$ cat src/rtl/i2c_pkg.sv
// Shared I2C definitions: FSM state encodings, ACK/NACK bit values and the
// R/W bit position. Usable by both the target and an initiator.
package i2c_pkg;

  localparam logic [6:0] DEFAULT_DEV_ADDR = 7'h1A;
  localparam logic       ACK              = 1'b0;
  localparam logic       NACK             = 1'b1;
  localparam int         RW_BIT           = 0;

  typedef enum logic [3:0] {
    ST_IDLE,
    ST_DEV_ADDR,
    ST_DEV_ACK,
    ST_REG_ADDR,
    ST_REG_ACK,
    ST_WR_DATA,
    ST_WR_ACK,
    ST_RD_DATA,
    ST_RD_ACK,
    ST_IGNORE
  } state_e;

endpackage

$ cat src/rtl/i2c_line_filter.sv
// One bus line: 2-FF synchronizer, 3-sample agreement filter, and registered
// rise/fall pulses aligned with the filtered level (5 clocks pad-to-edge).
module i2c_line_filter (
  input  logic clock,
  input  logic reset,
  input  logic line_in,
  output logic level,
  output logic rise,
  output logic fall
);

  logic [1:0] sync_q, sync_d;
  logic [1:0] hist_q, hist_d;
  logic       filt_q, filt_d;
  logic       rise_q, rise_d;
  logic       fall_q, fall_d;

  // NOTE: combinational blocks use blocking '=' and assign every output first,
  // so no latch can be inferred; the flop block below uses non-blocking '<='.
  always_comb begin
    sync_d = {sync_q[0], line_in};
    hist_d = {hist_q[0], sync_q[1]};
    filt_d = filt_q;
    if (sync_q[1] && (&hist_q))        filt_d = 1'b1;
    else if (!sync_q[1] && !(|hist_q)) filt_d = 1'b0;
    rise_d = filt_d & ~filt_q;
    fall_d = ~filt_d & filt_q;
  end

  // NOTE: the pipeline resets to the idle-bus level (high) so that releasing
  // reset on a quiet bus never produces a spurious edge.
  always_ff @(posedge clock) begin
    if (reset) begin
      sync_q <= 2'b11;
      hist_q <= 2'b11;
      filt_q <= 1'b1;
      rise_q <= 1'b0;
      fall_q <= 1'b0;
    end else begin
      sync_q <= sync_d;
      hist_q <= hist_d;
      filt_q <= filt_d;
      rise_q <= rise_d;
      fall_q <= fall_d;
    end
  end

  assign level = filt_q;
  assign rise  = rise_q;
  assign fall  = fall_q;

endmodule

$ cat src/rtl/i2c_target.sv
// I2C target with an 8-bit auto-incrementing register pointer and
// write-strobe / read-fetch ports into a local register bank.
module i2c_target
  import i2c_pkg::*;
#(
  parameter logic [6:0] DEV_ADDR = DEFAULT_DEV_ADDR
) (
  input  logic       clock,
  input  logic       reset,
  input  logic       scl_in,
  input  logic       sda_in,
  output logic       sda_drive_low,
  output logic [7:0] reg_addr,
  output logic [7:0] wr_data,
  output logic       wr_en,
  input  logic [7:0] rd_data,
  output logic       rd_en,
  output logic       busy
);

  logic scl_lvl, scl_rise, scl_fall;
  logic sda_lvl, sda_rise, sda_fall;

  i2c_line_filter u_scl_filter (
    .clock(clock), .reset(reset), .line_in(scl_in),
    .level(scl_lvl), .rise(scl_rise), .fall(scl_fall)
  );

  i2c_line_filter u_sda_filter (
    .clock(clock), .reset(reset), .line_in(sda_in),
    .level(sda_lvl), .rise(sda_rise), .fall(sda_fall)
  );

  state_e     state_q, state_d;
  logic [6:0] shift_q, shift_d;
  logic [3:0] bit_cnt_q, bit_cnt_d;
  logic       rw_q, rw_d;
  logic [7:0] reg_addr_q, reg_addr_d;
  logic [7:0] wr_data_q, wr_data_d;
  logic       wr_en_q, wr_en_d;
  logic       rd_en_q, rd_en_d;
  logic       drive_q, drive_d;
  logic       busy_q, busy_d;

  logic       start_cond, stop_cond;
  logic [7:0] byte_in;

  assign start_cond = sda_fall & scl_lvl;
  assign stop_cond  = sda_rise & scl_lvl;
  assign byte_in    = {shift_q, sda_lvl};

  always_comb begin
    state_d    = state_q;
    shift_d    = shift_q;
    bit_cnt_d  = bit_cnt_q;
    rw_d       = rw_q;
    wr_data_d  = wr_data_q;
    wr_en_d    = 1'b0;
    rd_en_d    = 1'b0;
    drive_d    = drive_q;
    busy_d     = busy_q;
    // Post-write increment lands the cycle after the strobe.
    reg_addr_d = wr_en_q ? reg_addr_q + 8'd1 : reg_addr_q;

    if (start_cond) begin
      state_d   = ST_DEV_ADDR;
      bit_cnt_d = 4'd0;
      drive_d   = 1'b0;
    end else if (stop_cond) begin
      state_d   = ST_IDLE;
      drive_d   = 1'b0;
      busy_d    = 1'b0;
    end else begin
      unique case (state_q)
        ST_DEV_ADDR, ST_REG_ADDR, ST_WR_DATA: begin
          if (scl_rise) begin
            shift_d   = byte_in[6:0];
            bit_cnt_d = bit_cnt_q + 4'd1;
            if (bit_cnt_q == 4'd7) begin
              bit_cnt_d = 4'd0;
              if (state_q == ST_DEV_ADDR) begin
                if (byte_in[7:1] == DEV_ADDR) begin
                  busy_d  = 1'b1;
                  rw_d    = byte_in[RW_BIT];
                  state_d = ST_DEV_ACK;
                end else begin
                  busy_d  = 1'b0;
                  state_d = ST_IGNORE;
                end
              end else if (state_q == ST_REG_ADDR) begin
                reg_addr_d = byte_in;
                state_d    = ST_REG_ACK;
              end else begin
                wr_data_d = byte_in;
                wr_en_d   = 1'b1;
                state_d   = ST_WR_ACK;
              end
            end
          end
        end
        // bit_cnt 0: waiting to drive ACK; 1: ACK driven, waiting to release.
        ST_DEV_ACK, ST_REG_ACK, ST_WR_ACK: begin
          if (scl_fall) begin
            if (bit_cnt_q == 4'd0) begin
              drive_d   = 1'b1;
              bit_cnt_d = 4'd1;
            end else begin
              drive_d   = 1'b0;
              bit_cnt_d = 4'd0;
              if (state_q == ST_DEV_ACK && rw_q) begin
                rd_en_d = 1'b1;
                state_d = ST_RD_DATA;
              end else if (state_q == ST_DEV_ACK) begin
                state_d = ST_REG_ADDR;
              end else begin
                state_d = ST_WR_DATA;
              end
            end
          end
        end
        ST_RD_DATA: begin
          if (rd_en_q) begin
            shift_d = rd_data[6:0];
            drive_d = ~rd_data[7];
          end else if (scl_rise) begin
            bit_cnt_d = bit_cnt_q + 4'd1;
          end else if (scl_fall) begin
            if (bit_cnt_q == 4'd8) begin
              drive_d   = 1'b0;
              bit_cnt_d = 4'd0;
              state_d   = ST_RD_ACK;
            end else begin
              drive_d = ~shift_q[6];
              shift_d = {shift_q[5:0], 1'b0};
            end
          end
        end
        ST_RD_ACK: begin
          if (scl_rise) begin
            if (sda_lvl == ACK) begin
              bit_cnt_d  = 4'd1;
              reg_addr_d = reg_addr_q + 8'd1;
            end else begin
              state_d = ST_IGNORE;
            end
          end else if (scl_fall && bit_cnt_q == 4'd1) begin
            bit_cnt_d = 4'd0;
            rd_en_d   = 1'b1;
            state_d   = ST_RD_DATA;
          end
        end
        default: ;
      endcase
    end
  end

  always_ff @(posedge clock) begin
    if (reset) begin
      state_q    <= ST_IDLE;
      shift_q    <= '0;
      bit_cnt_q  <= '0;
      rw_q       <= 1'b0;
      reg_addr_q <= '0;
      wr_data_q  <= '0;
      wr_en_q    <= 1'b0;
      rd_en_q    <= 1'b0;
      drive_q    <= 1'b0;
      busy_q     <= 1'b0;
    end else begin
      state_q    <= state_d;
      shift_q    <= shift_d;
      bit_cnt_q  <= bit_cnt_d;
      rw_q       <= rw_d;
      reg_addr_q <= reg_addr_d;
      wr_data_q  <= wr_data_d;
      wr_en_q    <= wr_en_d;
      rd_en_q    <= rd_en_d;
      drive_q    <= drive_d;
      busy_q     <= busy_d;
    end
  end

  assign sda_drive_low = drive_q;
  assign reg_addr      = reg_addr_q;
  assign wr_data       = wr_data_q;
  assign wr_en         = wr_en_q;
  assign rd_en         = rd_en_q;
  assign busy          = busy_q;

endmodule

$ cat config.mk
export PLATFORM = asap7
export DESIGN_NAME = i2c_target
export DESIGN_NICKNAME = d
export VERILOG_FILES = /design/src/rtl/i2c_pkg.sv /design/src/rtl/i2c_line_filter.sv /design/src/rtl/i2c_target.sv
export SDC_FILE = /design/constraint.sdc
export NUM_CORES = 1
export LEC_CHECK = 0
export ABC_AREA = 1
export BUFFER_PORTS_ARGS = -buffer_cell BUFx4_ASAP7_75t_R
export CAP_MARGIN = 20
export CORE_UTILIZATION = 30
export CORNER = BC
export DETAILED_ROUTE_END_ITERATION = 8
export GPL_ROUTABILITY_DRIVEN = 0
export HOLD_SLACK_MARGIN = 10.0
export PLACE_DENSITY_LB_ADDON = 0.08
export SLEW_MARGIN = 30
export SYNTH_ARGS = -nofsm -noshare
export SYNTH_HDL_FRONTEND = slang
export SYNTH_SLANG_ARGS = --single-unit
$ cat constraint.sdc
# times in ps, capacitances in fF
create_clock -name clock -period 290 [get_ports clock]
set_input_delay 58 -clock clock [delete_from_list [all_inputs] [get_ports clock]]
set_output_delay 58 -clock clock [all_outputs]
set_load 2 [all_outputs]
Yosys cells after proc, flatten, opt, wreduce, memory -nomap -nowiden
Index checks and enable logic that the tools add are counted.
{"block": "word_totals", "register_bits": 50, "in_bits": 12, "elab_cells": 187}
{"block": "op_classes", "n_addsub": 2, "eq_ne": 38, "n_mux": 71, "bitwise": 19, "n_reduce_logical": 36}
{"cell": "4-bit 2-to-1 mux", "count": 23}
{"cell": "8-bit 2-to-1 mux", "count": 9}
{"cell": "7-bit 2-to-1 mux", "count": 5}
{"cell": "4-bit case mux with 4 select lines", "count": 2}
{"cell": "1-bit 2-to-1 mux", "count": 25}
{"cell": "11-bit AND reduction", "count": 2}
{"cell": "7-bit AND reduction", "count": 3}
{"cell": "4-bit by 3-bit equality test with 1-bit output (second input constant)", "count": 5}
{"cell": "4-bit != test (second input constant)", "count": 5}
{"cell": "8-bit case mux with 2 select lines", "count": 1}
{"cell": "7-bit case mux with 2 select lines", "count": 1}
{"cell": "1-bit NOT", "count": 13}
{"cell": "3-bit by 2-bit != test with 1-bit output (second input constant)", "count": 4}
{"cell": "4-bit by 3-bit != test with 1-bit output (second input constant)", "count": 3}
{"cell": "2-bit nonzero test", "count": 6}
{"cell": "2-bit != test (second input constant)", "count": 5}
{"cell": "5-bit by 4-bit != test with 1-bit output (second input constant)", "count": 2}
{"cell": "3-bit != test (second input constant)", "count": 3}
{"cell": "9-bit AND reduction", "count": 1}
{"cell": "3-bit OR reduction", "count": 3}
{"cell": "8-bit by 1-bit adder with 8-bit output (second input constant)", "count": 1}
{"cell": "4-bit by 1-bit equality test with 1-bit output (second input constant)", "count": 2}
{"cell": "4-bit by 2-bit equality test with 1-bit output (second input constant)", "count": 2}
{"cell": "4-bit equality test (second input constant)", "count": 2}
{"cell": "18 further kinds", "count": 38}

Logic depth before layout (Yosys ltp)
Gate-level depths: netlist (run 1).
{"block": "depth", "word_depth": 9, "mapped_depth": 11, "depth_no_buf": 10}

Modules after synthesis
A second synthesis (run 1) with hierarchy kept.
{"block": "unflattened", "hier_cells": 413, "hier_area_um2": 50.184}
{"mod": "i2c_target", "instances": 1, "cells_each": 361, "area_each_um2": 42.224, "seq_area_each_um2": 10.498}
{"mod": "i2c_line_filter", "instances": 2, "cells_each": 26, "area_each_um2": 3.980, "seq_area_each_um2": 2.041}

Worst setup path after synthesis (run 1)
No wires, ideal clock.
{"block": "synth_path", "kind": "register to register", "start": "register state_q[3]", "end": "register state_q[1]", "setup_time_ps": 15.1, "arrival_ps": 201.6, "path_slack_ps": 73.3, "path_stages_with_launch": 10, "path_buffers": 0, "period_less_slack_ps": 216.7, "path_cell_list": "DFFHQNx1 -> INVx5 -> NOR2x2 -> NAND2x2 -> AND2x4 -> AOI21x1 -> NAND2x2 -> NOR2x2 -> OA21x2 -> NOR2x2"}
{"block": "synth_between", "elab_chain_len": 6, "elab_cells_between_ends": 32, "classes_between": "18 x eq/ne; 9 x mux; 5 x reduce/logical"}
{"item": "from (decl)", "line_no": "i2c_target.sv:34", "source": "state_e state_q, state_d;"}
{"item": "from (signal assigned)", "line_no": "i2c_target.sv:170", "source": "state_q <= state_d;"}
{"item": "4-bit by 2-bit equality test with 1-bit output (on tied branches)"}
{"item": "3-bit 2-to-1 mux, or another cell as far along", "line_no": "i2c_target.sv:113", "source": "end else if (state_q == ST_DEV_ACK) begin"}
{"item": "3-bit 2-to-1 mux / 4-bit 2-to-1 mux (equally long branches)", "line_no": "i2c_target.sv:110, i2c_target.sv:81"}
{"item": "4-bit 2-to-1 mux (on tied branches)", "line_no": "i2c_target.sv:104, i2c_target.sv:79"}
{"item": "4-bit 2-to-1 mux (on tied branches)", "line_no": "i2c_target.sv:103, i2c_target.sv:76"}
{"item": "4-bit case mux with 4 select lines", "line_no": "i2c_target.sv:74", "source": "unique case (state_q)"}
Several ways; a longest one is shown, not always the timed one. The select of a mux whose other input is x is not followed.
A chain may end at the register's enable or synchronous reset.

Final worst setup path (run 1)
{"block": "layout_path", "start": "register wr_en_q, in the netlist wr_en", "end": "output port wr_en"}
{"item": "from (decl)", "line_no": "i2c_target.sv:40", "source": "logic wr_en_q, wr_en_d;"}
{"item": "from (signal assigned)", "line_no": "i2c_target.sv:176", "source": "wr_en_q <= wr_en_d;"}
{"item": "to (decl)", "line_no": "i2c_target.sv:15", "source": "output logic wr_en,"}
No word-level cell between the ends.

==> flow_summary.toml, run 1 <==
[route]
vias = 3242
drt-initial-drc-count = 47
antenna_left = 0
drt_pass1_iterations = 4
vias_per_cell = 6.11
drc = 0
wire_per_inst_um = 1.90
routed_wl_um = 1010

[grt]
grt_max_degree = 20
grt-ovfl-total = 0
grt_pass1_vias = 3059
track_usage_pct = 5.74
grt_pass1_wl_um = 1600

[synth]
synthArstFlopShare_pct = 0
syn-num-nets = 419
seq_area_frac_synth_pct = 29.3
netlist_top_cells_count = "NAND2x1 (69), DFFHQNx1 (50), INVx1 (46)"
synth_area_per_cell_um2 = 0.122
synth_warnings = 1
synth_most_common_cell = "NAND2x1"
yosysTopAreaCell = "DFFHQNx1"
synth_cell_types = 36
synthCells = 407
synth-seq-cells = 50
synth_top_flop_cell = "DFFHQNx1"
synth_top_area_share_pct = 29.3
synth.area.top_cells = "DFFHQNx1 (29%), NAND2x1 (12%), NOR2x1 (7.4%)"
netlist_area_um2 = 49.8

[power]
p_leak_nw = 36.3
powerDensity_nw_per_um2 = 14000
ir_worst_vdd_uv = 2840
power_mw = 0.784

[sta]
max_freq_mhz = 4100
setup_viol = 0
relSlewSlack_pct = 67.4
maxSlewViolCount = 0
hold_viol = 0
worstMarginPinSlew_ps = 104
min_period_ps = 244
tns_ps = 0
grt_setup_unrepaired = "false"
fin_crit_sh_pct = 84.2
fin_skew_ps = 3.23

[worst_setup_path]
reg2regPathDepth = 9
criticalPathCategory = "register to output port"
crit_arrival_ps = 186
end_kind = "output port"
required_ps = 232
r2r_setup_slack_ps = 58
reg2reg_to = "state_q[1]"
critPathMaxFanout = 9
crit_start = "wr_en"
r2r-start = "state_q[3]"
critPathLaunchType = "register"

[run]
max_cap_viol_count = 0

[clock_tree]
cts.clk_slew.worst_paths_ps = 22
cts_hold_buf = 0
clockBufferDepth = 2
htree_levels = 2
cts-buffers-inserted = 5
post-cts-setup-buffers = 0
cts_tree = "done"
cts_sinks = 50
clock_latency_ps = 46
root_buffer = "BUFx4"
cts_resized = 0

[outcome]
status = "finished clean"

[layout]
n_fill_cell = 825
final_core_util_pct = 34.2
layout-drive-gt1-share_pct = 28.6
n_antenna_cell = 0
area_growth_pct = 12.1
layoutNonFillerInstCount = 531
fin_nets = 448

[floorplan]
core_area_um2 = 163
dieArea_um2 = 222
die_h_um = 14.9
io_pins = 32
die_w_um = 14.9
rows = 47
start_util_pct = 30.6

[placement]
dp_cells = 523
numPortBuffers = 31
dp_hpwl_um = 813

[min_path]
hold-path-endpoint = "u_scl_filter.sync_q[0]"
min_delay_path_depth = 2
hp-class = "input pin to register"
hp-start = "scl_in"
-- through the flow --
| stage | setup slack, ps | instance area [um2] | hold slack, ps |
|---|---|---|---|
| 2_1_floorplan | 73.3 | 49.8 | 30.4 |
| 3_3_place_gp | 58.0 | 54.8 | 30.5 |
| 3_5_place_dp | 56.6 | 54.8 | 30.6 |
| 4_1_cts | 43.4 | 55.9 | 28.4 |
| 5_1_grt | 36.0 | 55.9 | 27.2 |
| 6_report | 45.8 | 55.9 | 29.7 |
-- power by group --
group / internal (mW) / total [mW] / switching [mW]
registers: 0.277 / 0.297 / 0.0194
clock network: 0.0937 / 0.186 / 0.0923
logic: 0.109 / 0.301 / 0.192
-- state kept, by name, summed over array words and instances (netlist names), 2 cells and up --
signal and count:
u_sda_filter.hist_q 2, reg_addr 8, u_scl_filter.sync_q 2, bit_cnt_q 4
wr_data 8, u_scl_filter.hist_q 2, u_sda_filter.sync_q 2, state_q 4
shift_q 7
-- how the worst max path moves through the flow --
stage                 end  slack [ps]  cells after the start
4_1_cts             wr_en          43                      2
5_1_grt             wr_en          36                      2
6_report            wr_en          46                      2
3_5_place_dp   state_q[1]          57                      9
2_1_floorplan  state_q[1]          73                      9
3_3_place_gp   state_q[1]          58                      9
-- cells in the final DEF (no fill, tap or decap) --
| master | Yosys | final |
|---|---|---|
| OR4x1 | 1 | 1 |
| OA211x2 | 8 | 8 |
| INVx3 | 2 | 3 |
| AND3x1 | 10 | 10 |
| INVx5 | 1 | 1 |
| AND2x4 | 2 | 2 |
| OR3x1 | 2 | 2 |
| AND2x2 | 14 | 14 |
| AND4x1 | 2 | 2 |
| BUFx3 | 1 | 2 |
| AOI21x1 | 31 | 31 |
| INVx4 | 2 | 2 |
| NOR3x1 | 5 | 5 |
| NAND3x1 | 2 | 2 |
| NOR3x2 | 1 | 1 |
| NAND3x2 | 2 | 2 |
| AO32x1 | 3 | 3 |
| XOR2x2 | 5 | 5 |
| BUFx2 | 5 | 1 |
| OA21x2 | 16 | 16 |
| OAI22x1 | 4 | 4 |
| AOI211x1 | 3 | 3 |
| AO21x1 | 11 | 11 |
| BUFx24 | 0 | 1 |
| NAND2x2 | 11 | 11 |
| NOR2x2 | 12 | 12 |
| OR2x2 | 3 | 3 |
| AOI22x1 | 2 | 2 |
| NAND2x1 | 69 | 69 |
| BUFx4 | 0 | 36 |
| INVx1 | 46 | 46 |
| OAI21x1 | 29 | 29 |
| NOR2x1 | 42 | 42 |
| XNOR2x2 | 1 | 1 |
| INVx2 | 4 | 4 |
| DFFHQNx1 | 50 | 50 |
-- worst max-delay path: stages, from the launching register on --
cell	delay, ps
DFFHQNx1	60
INVx1	46
BUFx4	33
-- cell type report --
class                      instances  area (um2)  area share (%)
sequential                        50        14.6            26.1
inverter                          55        2.67            4.78
tap                               94        2.74            4.91
multi-input combinational        291        31.4            56.3
clock inverter                     1      0.0729           0.131
timing repair buffer              33        3.34            5.98
clock buffer                       7        1.02            1.83
-- kinds of logic after synthesis --
family / share of synthesized area, %
simple gates: 36.5
xor+xnor: 1.93
buf+inv: 7.67
compound gates: 24.6
flops: 29.3
-- layer usage --
metal  global-route usage (%)  vias up  share of wire (%)  routed length [um]
M4                       1.71       23                5.5                  55
M1                          -     1368                  -                   -
M5                       1.41        0                2.0                  20
M3                       10.7      102                 46                 464
M6                          0        0                  0                   0
M7                          0        -                  0                   0
M2                       14.1     1749                 46                 469
(Power assumes the default switching activity.)
==> run 2, diff against run 1 <==
clock period = 235 ps   (was 290 ps; I/O delays follow)
==> run 2 against run 1 <==
Power increased by 24%. Wire length increased by 0.89%. Register-to-register slack got worse by 46 ps. Cell count increased by 3.6%. Final area increased by 3.1%. Critical path depth increased by 7. Sequential power increased by 21%. Die area unchanged. Via count increased by 2.2%. Clock skew decreased by 0.064 ps. Worst setup slack got worse by 34 ps. Utilization increased by 1.1 points.
==> flow_summary.toml, run 2 (synthesis results as in run 1) <==
[clock_tree]
cts_sinks = 50
cts_resized = 0
cts_tree = "done"
post-cts-setup-buffers = 0
clockBufferDepth = 2
htree_levels = 2
clock_latency_ps = 46
root_buffer = "BUFx4"
cts-buffers-inserted = 5
cts.clk_slew.worst_paths_ps = 24
cts_hold_buf = 0

[grt]
grt-ovfl-total = 0
grt_pass1_vias = 3154
grt_max_degree = 20
grt_pass1_wl_um = 1630
track_usage_pct = 5.83

[route]
wire_per_inst_um = 1.85
drt-initial-drc-count = 43
drc = 0
routed_wl_um = 1020
vias_per_cell = 6.02
vias = 3312
antenna_left = 0
drt_pass1_iterations = 4

[layout]
n_fill_cell = 814
final_core_util_pct = 35.3
fin_nets = 467
final_common_cell = "NAND2x1"
layout-drive-gt1-share_pct = 31.6
n_antenna_cell = 0
final_cell_mix = "NAND2x1 (69), DFFHQNx1 (50), INVx1 (46)"
area_growth_pct = 15.6

[placement]
place_ws_ps = 8.32
numPortBuffers = 31
dp_hpwl_um = 819

[floorplan]
core_area_um2 = 163
die_h_um = 14.9
die_w_um = 14.9
io_pins = 32
rows = 47
start_util_pct = 30.6
dieArea_um2 = 222

[worst_setup_path]
r2r_setup_slack_ps = 11
path_cells = "NAND2x1 -> NOR2x1 -> NAND2x1 -> NOR2x1 -> NOR2x1 -> OAI21x1 -> NOR2x2 -> NOR2x1 -> NOR2x2"
critPathMaxFanout = 6
r2r-start = "state_q[2]"
timing.critical_path.mode_cell = "NOR2x1"
reg2reg_to = "bit_cnt_q[0]"
slowest_delay_ps = 59
critPathSlowestCell = "DFFHQNx1"
required_ps = 275
criticalPathCategory = "register to register"
critPathLaunchType = "register"
crit_arrival_ps = 263
end_kind = "register"
reg2regPathDepth = 9

[sta]
fin_ws_ps = 11.5
fin_crit_sh_pct = 95.1
tns_ps = 0
fin_hold_ws_ps = 17.5
relSlewSlack_pct = 69.3
max_freq_mhz = 4470
min_period_ps = 224
hold_viol = 0
grt_setup_unrepaired = "false"
fin_skew_ps = 3.17
setup_viol = 0
maxSlewViolCount = 0
worstMarginPinSlew_ps = 98.2

[outcome]
status = "finished clean"

[min_path]
min_delay_path_depth = 2
hp-class = "input pin to register"
hp-start = "scl_in"
hold-path-endpoint = "u_scl_filter.sync_q[0]"

[power]
p_leak_nw = 38.4
powerDensity_nw_per_um2 = 16900
ir_worst_vdd_uv = 3770

[run]
max_cap_viol_count = 0
## run 2: cell types whose count changed in the layout (fill, tap and decap cells not counted), sizes merged
| cell | previous run | this run |
|---|---|---|
| BUF | 40 | 58 |
| CKINVDC | 0 | 1 |
## run 2: how the worst max path moves through the flow
stage,endpoint,slack [ps],cells after the start,start
final,bit_cnt_q[0],11,9,state_q[2]
after global routing,bit_cnt_q[0],3,9,state_q[2]
after CTS,bit_cnt_q[0],12,9,state_q[2]
after detailed placement,bit_cnt_q[0],8,9,state_q[2]
after global placement,bit_cnt_q[0],10,9,state_q[2]
after floorplan,state_q[1],18,9,state_q[3]
## run 2: per-stage QoR
step	std cells	total power [mW]	area, um2
after CTS	550	0.985	57.6
after detailed placement	542	0.778	56.4
after global placement	542	0.780	56.4
final	550	0.975	57.6
after floorplan	407	0.719	49.8
after global routing	550	1.01	57.6
## run 2: worst max-delay path, delay by kind of cell (launching register included)
family / cells / cell delay, ps
flip-flops: 1 / 59
AND/OR/NAND/NOR: 8 / 143
AO/OA/AOI/OAI: 1 / 12
## run 2: final cells by class
type | count | area, um2 | area share (%)
clock inverter | 2 | 0.437 | 0.759
timing repair buffer | 52 | 5.00 | 8.68
inverter | 55 | 2.67 | 4.63
tap | 94 | 2.74 | 4.76
clock buffer | 6 | 0.744 | 1.29
multi-input combinational | 291 | 31.4 | 54.6
sequential | 50 | 14.6 | 25.3
## run 2: per-layer routing
| layer | part of all wire, % | vias up | track usage, % | wire, um |
|---|---|---|---|---|
| M3 | 46 | 105 | 10.6 | 465 |
| M7 | 0 | - | 0 | 0 |
| M1 | - | 1406 | - | - |
| M4 | 5.6 | 23 | 1.69 | 57 |
| M6 | 0 | 0 | 0 | 0 |
| M2 | 46 | 1778 | 14.6 | 470 |
| M5 | 2.4 | 0 | 1.56 | 24 |
## run 2: report_power, final
group / total, mW / leakage (nW) / internal [mW] / switching, mW
clock: 0.211 / 0.801 / 0.0888 / 0.123
combinational: 0.403 / 29.7 / 0.156 / 0.247
sequential: 0.360 / 7.88 / 0.342 / 0.0181
total: 0.975 / 38.4 / 0.587 / 0.387
==> run 3, diff against run 2 <==
ABC_AREA = not set   (was 1)
==> run 3 against run 2 <==
Via count rose by 2.2%. Cell count fell by 12%. Wire length fell by 0.20%. Die area fell by 12%. Sequential power fell by 5.6%.
==> flow_summary.toml, run 3 <==
[worst_setup_path]
criticalPathCategory = "register to register"
r2r_setup_slack_ps = 19
crit_arrival_ps = 265
reg2reg_to = "bit_cnt_q[3]"
critPathMaxFanout = 7
timing.critical_path.mode_cell = "AO32x1"
end_kind = "register"
required_ps = 284
reg2regPathDepth = 6
critPathSlowestCell = "DFFHQNx1"
slowest_delay_ps = 58
path_cells = "INVx2 -> OR5x1 -> AO32x1 -> OR4x1 -> AO21x1 -> AO32x1"
crit_family = "simple AND/OR/NAND/NOR gates"
crit_buf_inv = 1
critPathLaunchType = "register"
r2r-start = "bit_cnt_q[2]"

[min_path]
min_delay_path_depth = 2
hold-path-endpoint = "busy"
hp-class = "input pin to register"
hp-start = "reset"

[synth]
synth_cell_types = 33
syn-num-nets = 358
synth_most_common_cell = "DFFHQNx1"
synthArstFlopShare_pct = 0
synth.area.top_cells = "DFFHQNx1 (34%), NAND2x1 (8.6%), OA211x2 (5.7%)"
synth-seq-cells = 50
seq_area_frac_synth_pct = 34.1
yosysTopAreaCell = "DFFHQNx1"
netlist_area_um2 = 42.8
netlist_top_cells_count = "DFFHQNx1 (50), INVx1 (42), NAND2x1 (42)"
synth_warnings = 1
synthCells = 346
synth_top_area_share_pct = 34.1
synth_area_per_cell_um2 = 0.124
synth_top_flop_cell = "DFFHQNx1"

[route]
wire_per_inst_um = 2.11
antenna_left = 0
wl_m2_um = 451
drc = 0
wl_m4_um = 82
vias_per_cell = 7.02
drt_pass1_iterations = 4
routed-wl-m3_um = 457
drt-initial-drc-count = 81
routed_wl_um = 1020
vias = 3386

[sta]
worstMarginPinSlew_ps = 59.2
min_period_ps = 216
grt_setup_unrepaired = "false"
fin_hold_ws_ps = 15.3
relSlewSlack_pct = 81.5
tns_ps = 0
fin_ws_ps = 18.5
fin_skew_ps = 3.14
fin_crit_sh_pct = 92.1
setup_viol = 0
max_freq_mhz = 4620
maxSlewViolCount = 0
hold_viol = 0

[clock_tree]
cts_sinks = 50
cts-buffers-inserted = 5
cts_tree = "done"
root_buffer = "BUFx4"
clock_latency_ps = 46
cts.clk_slew.worst_paths_ps = 24
htree_levels = 2
clockBufferDepth = 2
cts_resized = 0
cts_hold_buf = 0
post-cts-setup-buffers = 0

[outcome]
status = "finished clean"

[floorplan]
die_h_um = 13.9
start_util_pct = 31.0
core_area_um2 = 138
rows = 43
dieArea_um2 = 194
io_pins = 32
die_w_um = 13.9

[layout]
n_fill_cell = 707
fin_nets = 407
final_core_util_pct = 36.5
final_common_cell = "DFFHQNx1"
final_cell_mix = "DFFHQNx1 (50), INVx1 (42), NAND2x1 (42)"
layoutNonFillerInstCount = 482
layout-drive-gt1-share_pct = 36.1
area_growth_pct = 17.7
n_antenna_cell = 0

[grt]
grt_pass1_wl_um = 1590
track_usage_pct = 6.53
grt_pass1_vias = 3079
grt-ovfl-total = 0
grt_max_degree = 33

[power]
powerDensity_nw_per_um2 = 14200
ir_worst_vdd_uv = 3640
p_leak_nw = 35.1

[run]
max_cap_viol_count = 0

[placement]
dp_hpwl_um = 774
numPortBuffers = 31
dp_cells = 474
place_ws_ps = 15.1
-- run 3: how the worst max path moves through the flow --
stage | from | to | slack [ps] | cells after the start
after floorplan | state_q[0] | shift_q[3] | 21 | 8
after global placement | state_q[2] | state_q[2] | 14 | 7
after detailed placement | bit_cnt_q[2] | bit_cnt_q[3] | 15 | 6
after CTS | state_q[2] | state_q[2] | 20 | 7
after global routing | state_q[2] | state_q[2] | 11 | 7
final | bit_cnt_q[2] | bit_cnt_q[3] | 19 | 6
-- run 3: cell families (layout without fill, tap and decap cells) --
family                    after synthesis  after routing  synth area share, %
buffers and inverters                  60            110                 8.35
AOI/OAI and AO/OA                      99             99                 26.3
and+or+nand+nor                       126            126                 27.2
DFF                                    50             50                 34.1
xor gates and xnor gates               11             11                 4.12
-- run 3: cell type report --
type | instances | area [um2] | share of cell area (%)
clock inverters | 3 | 0.496 | 0.984
clock buffers | 5 | 0.510 | 1.01
inverters | 43 | 1.90 | 3.76
multi-input cells | 236 | 24.6 | 48.9
well taps | 86 | 2.51 | 4.98
flip-flops and latches | 50 | 14.6 | 29.0
repair buffers | 59 | 5.73 | 11.4
-- run 3: metal layers --
layer	up-vias	global-route usage [%]	share of wire, %
M6	0	0	0
M7	-	0	0
M2	1855	15.7	44
M4	23	2.42	8.1
M1	1321	-	-
M3	187	11.9	45
M5	0	1.95	2.4
-- run 3: through the flow --
step | power, mW | area [um2]
global route | 0.739 | 50.4
detailed placement | 0.541 | 49.4
global placement | 0.542 | 49.4
CTS | 0.720 | 50.4
finish | 0.716 | 50.4
floorplan | 0.507 | 42.8
-- run 3: power by group --
| part | switching [mW] | internal (mW) | leakage [nW] |
|---|---|---|---|
| Combinational | 0.0977 | 0.0894 | 26.6 |
| Clock | 0.126 | 0.0620 | 0.605 |
| Sequential | 0.0105 | 0.330 | 7.89 |
